**src/rtl/modn_cascade_counter.sv**
```systemverilog
// modn_cascade_counter
//   Multi-digit modulo-N up/down counter. Each of DIGITS digits is DW bits wide
//   and counts 0..MODULUS-1. A carry (up) or borrow (down) ripples through the
//   whole chain combinationally, so every digit updates on the same clock edge.
//
// Ports
//   clk       rising-edge clock
//   rst       synchronous active-high reset (beats load and en)
//   en        count enable, one step per edge when high
//   up_dn     direction: 1 = up, 0 = down
//   load      parallel load of load_val (beats en)
//   load_val  load value, digit i at [i*DW +: DW]
//   count     registered count, digit 0 least significant
//   tc        combinational terminal count for cascading a further stage
//   wrap_p    one-cycle pulse after the count wrapped around
//   load_err  one-cycle pulse after a load that contained an out-of-range digit
module modn_cascade_counter #(
  parameter int DIGITS  = 4,
  parameter int DW      = 4,
  parameter int MODULUS = 10
) (
  input  logic                 clk,
  input  logic                 rst,
  input  logic                 en,
  input  logic                 up_dn,
  input  logic                 load,
  input  logic [DIGITS*DW-1:0] load_val,
  output logic [DIGITS*DW-1:0] count,
  output logic                 tc,
  output logic                 wrap_p,
  output logic                 load_err
);

  localparam logic [DW-1:0] MAX_D   = DW'(MODULUS - 1);
  // One extra bit so MODULUS == 2**DW is representable for the range check.
  localparam logic [DW:0]   MOD_EXT = (DW+1)'(MODULUS);

  logic [DIGITS-1:0]    is_max;
  logic [DIGITS-1:0]    is_zero;
  logic [DIGITS-1:0]    ld_bad;
  logic [DIGITS-1:0]    up_run;
  logic [DIGITS-1:0]    dn_run;
  logic [DIGITS*DW-1:0] up_val;
  logic [DIGITS*DW-1:0] dn_val;
  logic [DIGITS*DW-1:0] load_fix;
  logic                 all_max;
  logic                 all_zero;

  // up_run[i] / dn_run[i]: every digit below i is at its carry / borrow value,
  // so digit i takes part in this step.
  assign up_run[0] = 1'b1;
  assign dn_run[0] = 1'b1;

  genvar g;
  generate
    for (g = 0; g < DIGITS; g++) begin : gen_digit
      logic [DW-1:0] cur;
      logic [DW-1:0] raw;

      assign cur = count[g*DW +: DW];
      assign raw = load_val[g*DW +: DW];

      assign is_max[g]  = (cur == MAX_D);
      assign is_zero[g] = (cur == '0);

      assign up_val[g*DW +: DW] = up_run[g] ? (is_max[g]  ? '0    : cur + DW'(1)) : cur;
      assign dn_val[g*DW +: DW] = dn_run[g] ? (is_zero[g] ? MAX_D : cur - DW'(1)) : cur;

      // Out-of-range digits are replaced by 0 so a digit never leaves 0..MODULUS-1.
      assign ld_bad[g]            = ({1'b0, raw} >= MOD_EXT);
      assign load_fix[g*DW +: DW] = ld_bad[g] ? '0 : raw;

      if (g < DIGITS - 1) begin : gen_chain
        assign up_run[g+1] = up_run[g] & is_max[g];
        assign dn_run[g+1] = dn_run[g] & is_zero[g];
      end
    end
  endgenerate

  assign all_max  = &is_max;
  assign all_zero = &is_zero;

  // Deliberately not qualified by load or rst; the next stage sees the same
  // load/rst and qualifies its own enable.
  assign tc = en & (up_dn ? all_max : all_zero);

  // Count register plus the two status pulses; rst > load > en.
  always_ff @(posedge clk) begin
    if (rst) begin
      count    <= '0;
      wrap_p   <= 1'b0;
      load_err <= 1'b0;
    end else begin
      wrap_p   <= tc & ~load;
      load_err <= load & (|ld_bad);
      if (load) begin
        count <= load_fix;
      end else if (en) begin
        count <= up_dn ? up_val : dn_val;
      end
    end
  end

endmodule

```
**config.mk**
```make
export PLATFORM = ihp-sg13g2
export DESIGN_NAME = modn_cascade_counter
export DESIGN_NICKNAME = d
export VERILOG_FILES = /design/src/rtl/modn_cascade_counter.sv
export SDC_FILE = /design/constraint.sdc
export NUM_CORES = 1
export LEC_CHECK = 0
export ABC_AREA = 1
export BUFFER_PORTS_ARGS = -buffer_cell sg13g2_buf_2
export CAP_MARGIN = 5
export CORE_MARGIN = 35
export CORE_UTILIZATION = 51
export DETAILED_ROUTE_END_ITERATION = 10
export GPL_TIMING_DRIVEN = 0
export PLACE_DENSITY = 0.86
export RECOVER_POWER = 50
export SYNTH_ARGS = -nofsm -noshare
export SYNTH_HDL_FRONTEND = slang
export SYNTH_SLANG_ARGS = --single-unit
```
**constraint.sdc**
```tcl
create_clock -name clk -period 0.9 [get_ports clk]
set_input_delay 0.09 -clock clk [delete_from_list [all_inputs] [get_ports clk]]
set_output_delay 0.09 -clock clk [all_outputs]
set_load 0.02 [all_outputs]
```
==> metrics.md, run 1 <==
| Metric | Value |
|---|---|
| Total power | 2.44 mW |
| First-pass GRT wire length | 11700 um |
| Worst-Skew Late Latency | 190 ps |
| Fraction of layout cells with a size suffix above 1 | 32.4% |
| Net Switching | 0.722 mW |
| Dpl ws | -313 ps |
| Post-synth top area share | 30.6% |
| Htree depth | 2 |
| CTS Buf Count | 5 |
| DP HPWL | 5790 um |
| Pwr Density | 615 nW/um^2 |
| Critical path startpoint category | flip-flop |
| Top-level I/O count | 40 |
| Crit share post-route | 134% |
| Clk slew on worst S/H paths | 50 ps |
| Total GRT Usage | 4.85% |
| Die Y | 145 um |
| CTS Buffer Depth | 2 |
| Most common cell in the netlist | nand2_1 |
| DRT antenna net count | 0 |
| Clock Skew | 10.1 ps |
| # DRC | 0 |
| CP arrival | 1270 ps |
| GPL Wtd Cong | 0.527 |
| Switching share of power | 29.6% |
| Number of core rows | 19 |
| Hold_buf cts | 0 |
| Synthesized flop and latch total | 18 |
| N_taps | 0 |
| # diodes | 0 |
| Setup ws final | -303 ps |
| RSZ-0062 raised after global routing | true |
| Status | complete, but fails checks |
| Highest clock rate | 832 MHz |
| Final setup vio count | 17 |
| Post-route design area | 3970 um^2 |
| Hold Vio Cnt, Final | 0 |
| Clk sink count | 18 |
| CP Data Required Time | 970 ps |
| First-pass DRT Iterations | 4 |
| Sequential power share | 50.6% |
| Final wirelength | 8340 um |
| Root Driver | buf_4 |
| GRT overflow | 0 |
| Synthesized area | 2880 um^2 |
| Clk pwr share | 17.1% |
| Maxcap violations | 0 |
| Synth Flop Type | dfrbpq_1 |
| Warnings, synthesis | 1 |
| TritonCTS clock tree | done |
| Vias in the first global route | 1841 |
| Die area | 21100 um^2 |
| Initial antenna violation count | 0 |
| Core area | 5380 um^2 |
| Cell taking the most area after synthesis | dfrbpq_1 |
| Placed Area | 3420 um^2 |
| DRT iter0 DRCs | 151 |
| Port-buffer cells | 39 |
| Pin count of the biggest net entering global routing | 9 |
| Comb pwr share | 32.3% |
| Peak supply drop | 5.67 mV |
| Int Pwr | 1.72 mW |
| Netlist cell types | 25 |
| LEAKAGE | 110 nW |
| Hold Path Class | in2reg |
| Vias per cell | 5.66 |
| Average cell area after synthesis | 10.9 um^2 |
| Fillers | 277 |
| Synth Instances | 263 |
| Critical path type | reg2reg |
| Final worst path period need | 1200 ps |
| Worst-margin pin slew | 270 ps |
| CP Max Fanout | 7 |
| DR vias | 2078 |
| Metal2 Routed Length | 4140 um |
| Nets@finish | 388 |
| DR WL Metal4 | 695 um |
| Final TNS setup | -3670 ps |
| CP endpoint kind | flip-flop |
| Max-slew headroom | 89.2% |
| Largest cells by area after synthesis | dfrbpq_1, nand2_1, nor2_1, a21oi_1, inv_1 |
| Post-DR wirelength/cell | 22.7 um |
| Initial Util | 53.5% |
| WL Metal3 | 3480 um |
| Area Growth Syn to Fin | 38.0% |
| Max-slew violations | 0 |
| Failing checks | negative setup slack |
| Most common library cells after synthesis | nand2_1, nor2_1, inv_1 |
| Die Width | 145 um |
| Sequential area share after synthesis | 30.6% |
| Max-fanout violation count | 0 |
final timing paths:
check	startpoint	to	slack [ps]	depth (start not counted)
setup / recovery	count[0]$_SDFFE_PP0P_	count[9]$_SDFFE_PP0P_	-300	8
hold reg to reg	count[14]$_SDFFE_PP0P_	count[14]$_SDFFE_PP0P_	340	2
setup reg to reg	count[0]$_SDFFE_PP0P_	count[9]$_SDFFE_PP0P_	-300	8
hold / removal	rst	count[5]$_SDFFE_PP0P_	70	2
per-layer routing:
| metal | GRT usage [%] | up-vias | part of all wire, % |
|---|---|---|---|
| Metal4 | 0.0207 | 3 | 8.3 |
| Metal3 | 7.56 | 116 | 42 |
| Metal5 | 0 | - | 0.34 |
| Metal2 | 12.3 | 906 | 50 |
| Metal1 | - | 1053 | - |
timing repair:
item                                    CTS  global route
pin swaps                                14            12
gates resized for setup                  19            32
setup buffers                            26            15
endpoints found under the setup margin   17            17
logic make-up (layout without fill, tap and decap cells):
| group | Yosys count | after routing | share of synthesized area, % |
|---|---|---|---|
| xor+xnor | 7 | 7 | 3.53 |
| other cells | 1 | 18 | 0.252 |
| compound gates | 42 | 42 | 13.5 |
| simple gates | 154 | 154 | 44.0 |
| flops | 18 | 18 | 30.6 |
| buf+inv | 41 | 128 | 8.07 |
area by class of cell:
cell class                 instances  area [um^2]  area share (%)
tie                               18          131            3.29
buffer                             3         23.6           0.594
timing repair buffer              80          700            17.6
multi-input combinational        203         1910            48.1
clock buffer                       5         72.6            1.83
inverter                          38          218            5.48
sequential                        18          907            22.8
clock inverter                     2         10.9           0.274
power groups by stage:
stage                     Clock [mW]  Sequential, mW  Combinational (mW)
after floorplan                    0            1.28               0.364
after global placement             0            1.25               0.569
after detailed placement           0            1.25               0.582
after CTS                      0.429            1.23               0.683
after global routing           0.463            1.24               0.861
final                          0.418            1.24               0.789
registers in the layout, summed over array words and instances, names as in the netlist:
name and flops:
count 16, load_err 1, wrap_p 1
through the flow:
| stage | std cells | hold WS [ps] | utilization (%) |
|---|---|---|---|
| 6_report | 367 | 65.3 | 73.9 |
| 5_1_grt | 367 | 51.8 | 73.9 |
| 4_1_cts | 354 | 53.9 | 70.0 |
| 3_5_place_dp | 322 | 260 | 63.6 |
| 3_3_place_gp | 319 | 260 | 63.2 |
| 2_1_floorplan | 280 | 143 | - |
critical path: stages (launching register included):
cell	delay [ps]
dfrbpq_2	200
nor2_2	70
nand3_1	140
buf_2	140
o21ai_1	160
nand2_2	150
buf_1	110
nor2_2	40
a21oi_1	60
placed cells by master, fill, tap and decap left out, types with 2 or more instances in the layout:
cell type and n:
buf_4 6, nand2_2 20, inv_1 34, tiehi 18, dfrbpq_2 14, buf_2 45, xnor2_1 7, a21oi_1 19
buf_8 2, nand4_1 3, dfrbpq_1 4, buf_1 35, nand3b_1 2, nor2_1 28, nor2_2 15, nand3_1 17
inv_2 6, nor3_2 2, nor2b_1 7, nor4_1 2, a21oi_2 5, nand2b_1 2, o21ai_1 16, nand2_1 41
nor3_1 9
Note: power is estimated with default switching activity, not from simulation.
==> inputs of run 2 (changes only) <==
--- a/config.mk
+++ b/config.mk
@@ -10,10 +10,12 @@
 export CAP_MARGIN = 5
 export CORE_MARGIN = 35
 export CORE_UTILIZATION = 51
+export CTS_CLUSTER_SIZE = 8
 export DETAILED_ROUTE_END_ITERATION = 10
 export GPL_TIMING_DRIVEN = 0
 export PLACE_DENSITY = 0.86
 export RECOVER_POWER = 50
+export SETUP_SLACK_MARGIN = 0.4
 export SYNTH_ARGS = -nofsm -noshare
 export SYNTH_HDL_FRONTEND = slang
 export SYNTH_SLANG_ARGS = --single-unit
==> run 2 against run 1 <==
The flow still finishes with violations (negative setup slack). Wire length increased by 17%. Combinational power grew 21%. Via count increased by 11%. Largest cell class unchanged.
==> metrics.md, run 2 (synthesis gave the netlist of run 1 again) <==
| Metric | Value |
|---|---|
| Crit share post-route | 138% (+4.3 points) |
| Comb pwr share | 36.2% (+3.9 points) |
| Cell with the most instances on the worst path | nand2_2 |
| Initial Util | 53.5% (unchanged) |
| Final Util | 82.4% (+8.5 points) |
| Hold depth | 2 (unchanged) |
| Vias per cell | 6.09 (+7.6%) |
| Clk pwr share | 16.4% (-0.7 points) |
| Port-buffer cells | 39 (unchanged) |
| Critical path startpoint category | flip-flop |
| CP delay by family, top | simple AND/OR/NAND/NOR gates |
| Vias in the first global route | 2027 (+10%) |
| CP arrival | 1320 ps (+50 ps) |
| Root Driver | buf_4 |
| R2r endpoint | count[11]$_SDFFE_PP0P_ |
| GPL Wtd Cong | 0.519 (-1.7%) |
| GRT overflow | 0 (unchanged) |
| Number of flip-flops in the largest register | 16 (unchanged) |
| Post-DR wirelength/cell | 25.9 um (+14%) |
| Final setup vio count | 17 (unchanged) |
| Fraction of layout cells with a size suffix above 1 | 38.6% (+6.2 points) |
| DR vias | 2303 (+11%) |
| Top-level I/O count | 40 (unchanged) |
| CTS Buf Count | 5 (unchanged) |
| Die Y | 145 um (unchanged) |
| Sequential power share | 47.4% (-3.2 points) |
| Post-route design area | 4430 um^2 (+11%) |
| Maxcap violations | 0 (unchanged) |
| WP buf/inv | 1 (-1) |
| Min-delay src | rst |
| Number of core rows | 19 (unchanged) |
| Hold Vio Cnt, Final | 0 (unchanged) |
| Max-slew headroom | 89.4% (+0.15 points) |
| Leading cell type in the layout, fill and taps excluded | buf_1 |
| Peak supply drop | 6.88 mV (+21%) |
| # DRC | 0 (unchanged) |
| Hold Path Class | in2reg |
| Clk slew on worst S/H paths | 50 ps (about the same) |
| Clk sink count | 18 (unchanged) |
| CP endpoint kind | flip-flop |
| # diodes | 0 (unchanged) |
| First-pass GRT wire length | 13100 um (+12%) |
| Largest Register | count |
| Reg-to-reg critical path startpoint | count[0]$_SDFFE_PP0P_ |
| Hold Path Sink | count[5]$_SDFFE_PP0P_ |
| Top Registers | count: 16 flops, load_err: 1 flops, wrap_p: 1 flops |
| Htree depth | 2 (unchanged) |
| Total power | 2.65 mW (+8.3%) |
| Setup ws final | -341 ps (-38.3 ps) |
| Critical-path cell list | nor2_2 -> nand3_1 -> buf_2 -> o21ai_1 -> nand2_2 -> nand2_2 -> nand2_2 -> nor2_2 |
| Core area | 5380 um^2 (unchanged) |
| Reg2Reg Depth | 8 (unchanged) |
| TritonCTS clock tree | done |
| Max-fanout violation count | 0 (unchanged) |
| Net Switching | 0.795 mW (+10%) |
| N_taps | 0 (unchanged) |
| Nets@finish | 398 (+2.6%) |
| Critical path type | reg2reg |
| Final worst path period need | 1240 ps (+38.3 ps) |
| Failing checks | negative setup slack |
| Worst R2R Setup Slack | -340 ps (-40 ps) |
| CP max-delay cell | dfrbpq_2 |
| CP Data Required Time | 980 ps (about the same) |
| Final wirelength | 9790 um (+17%) |
| Die Width | 145 um (unchanged) |
| Pwr Density | 597 nW/um^2 (-2.9%) |
| Highest clock rate | 806 MHz (-3.1%) |
| Die area | 21100 um^2 (unchanged) |
| CTS Buffer Depth | 2 (unchanged) |
| Most frequent cells in the layout | buf_1, nand2_1, buf_2 |
| DRT antenna net count | 0 (unchanged) |
| Status | complete, but fails checks |
| Switching share of power | 30.1% (+0.49 points) |
| Pin count of the biggest net entering global routing | 9 (unchanged) |
| Initial antenna violation count | 0 (unchanged) |
| CP max stage delay | 210 ps (about the same) |
| RSZ-0062 raised after global routing | true |
| Area Growth Syn to Fin | 53.8% |
| Max-slew violations | 0 (unchanged) |
| Worst-Skew Late Latency | 200 ps (about the same) |
| DP HPWL | 6000 um (+3.6%) |
| Placed Area | 3460 um^2 (+1.1%) |
| Int Pwr | 1.85 mW (+7.5%) |
| First-pass DRT Iterations | 4 (unchanged) |
| CP Max Fanout | 7 (unchanged) |
| Total GRT Usage | 5.36% (+0.51 points) |
| Clock Skew | 8.16 ps (-1.96 ps) |
| Worst-margin pin slew | 266 ps (-3.67 ps) |
| LEAKAGE | 99.0 nW (-9.7%) |
| DRT iter0 DRCs | 205 (+36%) |
==> run 2: area by class of cell <==
cell class	instances	area, um^2
timing repair buffer	90	1070
clock inverter	2	10.9
sequential	18	911
multi-input combinational	203	1960
buffer	3	32.7
clock buffer	6	79.8
fill	222	949
tie	18	131
inverter	38	234
==> run 2: per-layer routing <==
metal | vias to the layer above | wire length (um) | global-route usage (%)
Metal1 | 1065 | - | -
Metal2 | 1032 | 4680 | 13.8
Metal3 | 202 | 3930 | 8.08
Metal4 | 4 | 1160 | 0.145
Metal5 | - | 23 | 0
==> run 2: stage by stage <==
step | instances | TNS [ps] | worst slack [ps] | hold slack [ps]
floorplan | 280 | -1310 | -143 | 143
global placement | 319 | -3170 | -269 | 267
detailed placement | 322 | -3860 | -299 | 277
CTS | 356 | -2710 | -237 | 75.4
global route | 378 | -5560 | -420 | 77.3
finish | 378 | -4530 | -341 | 92.5
==> run 2: how the worst max path moves through the flow <==
stage,startpoint,endpoint,slack [ps],cells after the start
after floorplan,count[1]$_SDFFE_PP0P_,count[10]$_SDFFE_PP0P_,-140,7
after global routing,count[6]$_SDFFE_PP0P_,count[13]$_SDFFE_PP0P_,-420,12
after detailed placement,count[4]$_SDFFE_PP0P_,count[9]$_SDFFE_PP0P_,-300,7
after CTS,count[0]$_SDFFE_PP0P_,tc,-240,7
final,count[0]$_SDFFE_PP0P_,count[11]$_SDFFE_PP0P_,-340,8
after global placement,count[4]$_SDFFE_PP0P_,count[10]$_SDFFE_PP0P_,-270,7
==> run 2: power by group through the flow <==
stage                     Sequential, mW  Combinational (mW)  Clock [mW]
after floorplan                     1.28               0.370           0
after global placement              1.25               0.578           0
after detailed placement            1.25               0.595           0
after CTS                           1.26               0.784       0.438
after global routing                1.26                1.03       0.476
final                               1.25               0.958       0.434
==> run 2: timing repair <==
action / in CTS / in global routing
resized for setup: 49 / 47
setup endpoints to repair: 37 / 37
pin swaps: 12 / 19
setup buffers: 26 / 22
hold buffers: 0 / 0
==> inputs of run 3 (changes only) <==
==> constraint.sdc (replaced) <==
create_clock -name clk -period 1.1 [get_ports clk]
set_input_delay 0.11 -clock clk [delete_from_list [all_inputs] [get_ports clk]]
set_output_delay 0.11 -clock clk [all_outputs]
set_load 0.02 [all_outputs]
==> run 3 against run 2 <==
The run still ends with negative setup slack unresolved. Via count fell by 10%. Setup slack improved by 280 ps. Power fell by 21%. Sequential cell count did not move. Critical path depth fell by 1. Combinational power fell by 25%. Largest power group unchanged. Sequential power fell by 18%. Highest routed layer unchanged. Final area fell by 4.2%. Clock skew fell by 7.6 ps.
==> metrics.md, run 3 (synthesis gave the netlist of run 1 again) <==
| Metric | Value |
|---|---|
| TritonCTS clock tree | done |
| Setup ws final | -65.6 ps (+275 ps) |
| CTS Buf Count | 5 (unchanged) |
| Hold Path Class | in2reg |
| Net Switching | 0.611 mW (-23%) |
| Clk pwr share | 16.9% (+0.5 points) |
| Nets@finish | 391 (-1.8%) |
| CTS Buffer Depth | 2 (unchanged) |
| Reg2Reg Depth | 8 (unchanged) |
| Clk slew on worst S/H paths | 40 ps (about the same) |
| GPL Wtd Cong | 0.530 (+2.3%) |
| Failing checks | negative setup slack |
| Hold depth | 2 (unchanged) |
| Worst R2R Setup Slack | -60 ps (+280 ps) |
| Final wirelength | 8210 um (-16%) |
| Root Driver | buf_4 |
| Fillers | 261 (+18%) |
| LEAKAGE | 100 nW (+1.2%) |
| Final worst path period need | 1170 ps |
| First-pass DRT Iterations | 4 (unchanged) |
| Int Pwr | 1.47 mW (-20%) |
| RSZ-0062 raised after global routing | true |
| Switching share of power | 29.3% (-0.74 points) |
| Placed Instances | 322 (unchanged) |
| R2r endpoint | count[10]$_SDFFE_PP0P_ |
| Total GRT Usage | 4.94% (-0.41 points) |
| Max-slew headroom | 89.7% (+0.29 points) |
| N_taps | 0 (unchanged) |
| # diodes | 0 (unchanged) |
| Pin count of the biggest net entering global routing | 9 (unchanged) |
| Initial antenna violation count | 0 (unchanged) |
| CP arrival | 1060 ps (-260 ps) |
| CP max stage delay | 200 ps (about the same) |
| Area Growth Syn to Fin | 47.4% |
| Cell with the most instances on the worst path | nor2_2 |
| WP buf/inv | 1 (unchanged) |
| Fraction of layout cells with a size suffix above 1 | 38.3% (-0.35 points) |
| Reg-to-reg critical path startpoint | count[1]$_SDFFE_PP0P_ |
| Status | complete, but fails checks |
| Critical-path cell list | nor2_2 -> nand3_1 -> nor2_2 -> nand4_1 -> and2_1 -> nor2_2 -> buf_8 |
| Hold Vio Cnt, Final | 0 (unchanged) |
| Largest Register | count |
| Final setup vio count | 7 (-10) |
| Number of core rows | 19 (unchanged) |
| CP max-delay cell | dfrbpq_2 |
| Pwr Density | 491 nW/um^2 (-18%) |
| Die Width | 145 um (unchanged) |
| Vias in the first global route | 1969 (-2.9%) |
| Die Y | 145 um (unchanged) |
| Hold_buf cts | 0 (unchanged) |
| DRT antenna net count | 0 (unchanged) |
| Clk sink count | 18 (unchanged) |
| Most frequent cells in the layout | buf_1, nand2_1, buf_2 |
| Critical path type | reg2out |
| First-pass GRT wire length | 12100 um (-8.0%) |
| Initial Util | 53.5% (unchanged) |
| Final Util | 78.9% (-3.4 points) |
| CP Max Fanout | 4 (-3) |
| Top Registers | count: 16 flops, load_err: 1 flops, wrap_p: 1 flops |
| Core area | 5380 um^2 (unchanged) |
| Max-slew violations | 0 (unchanged) |
| CP endpoint kind | output pin |
| Multi-input logic area | 1990 um^2 (+1.5%) |
| Worst-Skew Late Latency | 190 ps (about the same) |
| Port-buffer cells | 39 (unchanged) |
| DR vias | 2065 (-10%) |
| Htree depth | 2 (unchanged) |
| Crit share post-route | 106% |
| CP Data Required Time | 990 ps (about the same) |
| DRT iter0 DRCs | 129 (-37%) |
| Final std cells w/o fill | 371 (-1.9%) |
| DP HPWL | 5850 um (-2.5%) |
| Highest clock rate | 858 MHz |
| Sequential power share | 48.8% (+1.4 points) |
| Post-DR wirelength/cell | 22.1 um (-15%) |
| Worst-margin pin slew | 259 ps (-7.23 ps) |
| Top-level I/O count | 40 (unchanged) |
| Max-fanout violation count | 0 (unchanged) |
| Leading cell type in the layout, fill and taps excluded | buf_1 |
| GRT overflow | 0 (unchanged) |
| CP delay by family, top | simple AND/OR/NAND/NOR gates |
| # DRC | 0 (unchanged) |
| Hold Path Sink | count[6]$_SDFFE_PP0P_ |
| Peak supply drop | 6.75 mV (-1.9%) |
| Number of flip-flops in the largest register | 16 (unchanged) |
| Maxcap violations | 0 (unchanged) |
| Register area | 909 um^2 (-0.20%) |
| Comb pwr share | 34.4% (-1.8 points) |
| Clock Skew | 0.575 ps (-7.59 ps) |
| Vias per cell | 5.57 (-8.6%) |
| Min-delay src | rst |
| Die area | 21100 um^2 (unchanged) |
| Critical path startpoint category | flip-flop |
-- run 3: how the worst max path moves through the flow --
stage	start	end	slack [ps]	depth (start not counted)
4_1_cts	count[0]$_SDFFE_PP0P_	tc	-50	7
2_1_floorplan	count[1]$_SDFFE_PP0P_	count[10]$_SDFFE_PP0P_	60	7
3_5_place_dp	count[4]$_SDFFE_PP0P_	count[10]$_SDFFE_PP0P_	-80	7
6_report	count[1]$_SDFFE_PP0P_	tc	-70	7
5_1_grt	count[2]$_SDFFE_PP0P_	tc	-140	7
3_3_place_gp	count[0]$_SDFFE_PP0P_	count[10]$_SDFFE_PP0P_	-40	7
-- run 3: layout make-up --
| class | instances | share of cell area [%] |
|---|---|---|
| tie cells | 18 | 3.08 |
| inverters | 38 | 5.56 |
| clock inverters | 2 | 0.257 |
| repair buffers | 83 | 20.4 |
| plain buffers | 3 | 0.556 |
| flip-flops and latches | 18 | 21.4 |
| multi-input cells | 203 | 46.9 |
| clock buffers | 6 | 1.88 |
-- run 3: power by group through the flow --
| stage | logic, mW | registers [mW] | clock network [mW] |
|---|---|---|---|
| 6_report | 0.717 | 1.02 | 0.352 |
| 5_1_grt | 0.777 | 1.02 | 0.391 |
| 4_1_cts | 0.599 | 1.02 | 0.361 |
| 3_5_place_dp | 0.478 | 1.02 | 0 |
| 3_3_place_gp | 0.465 | 1.02 | 0 |
| 2_1_floorplan | 0.297 | 1.05 | 0 |
-- run 3: worst register-to-register path, stage delays in order (launching register included) --
cell and delay [ps]:
dfrbpq_2 200, nor2_2 70, nand3_1 140, buf_2 130, o21ai_1 160, nand2_2 100, buf_8 100, nor2_1 90
a21oi_2 70
-- run 3: per-stage QoR --
stage          cell area [um^2]  power, mW  TNS, ps  hold WS [ps]  setup slack, ps
6_report                   4240       2.09     -324           105            -65.6
2_1_floorplan              3050       1.34        0           163             57.3
4_1_cts                    3920       1.98    -55.5          86.9            -53.3
5_1_grt                    4240       2.19     -839          97.3             -136
3_3_place_gp               3400       1.49     -187           287            -42.4
3_5_place_dp               3420       1.50     -356           291            -80.6
-- run 3: repair_timing --
item                                    in CTS  in global routing
setup buffers                               27                 14
pin swaps                                   18                 15
gates resized for setup                     44                 47
endpoints found under the setup margin      21                 23
-- run 3: per-layer routing --
layer	up-vias	track usage (%)	routed length (um)
Metal1	1056	-	-
Metal2	910	12.1	4170
Metal3	97	8.05	3540
Metal4	2	0.0413	474
Metal5	-	0	24
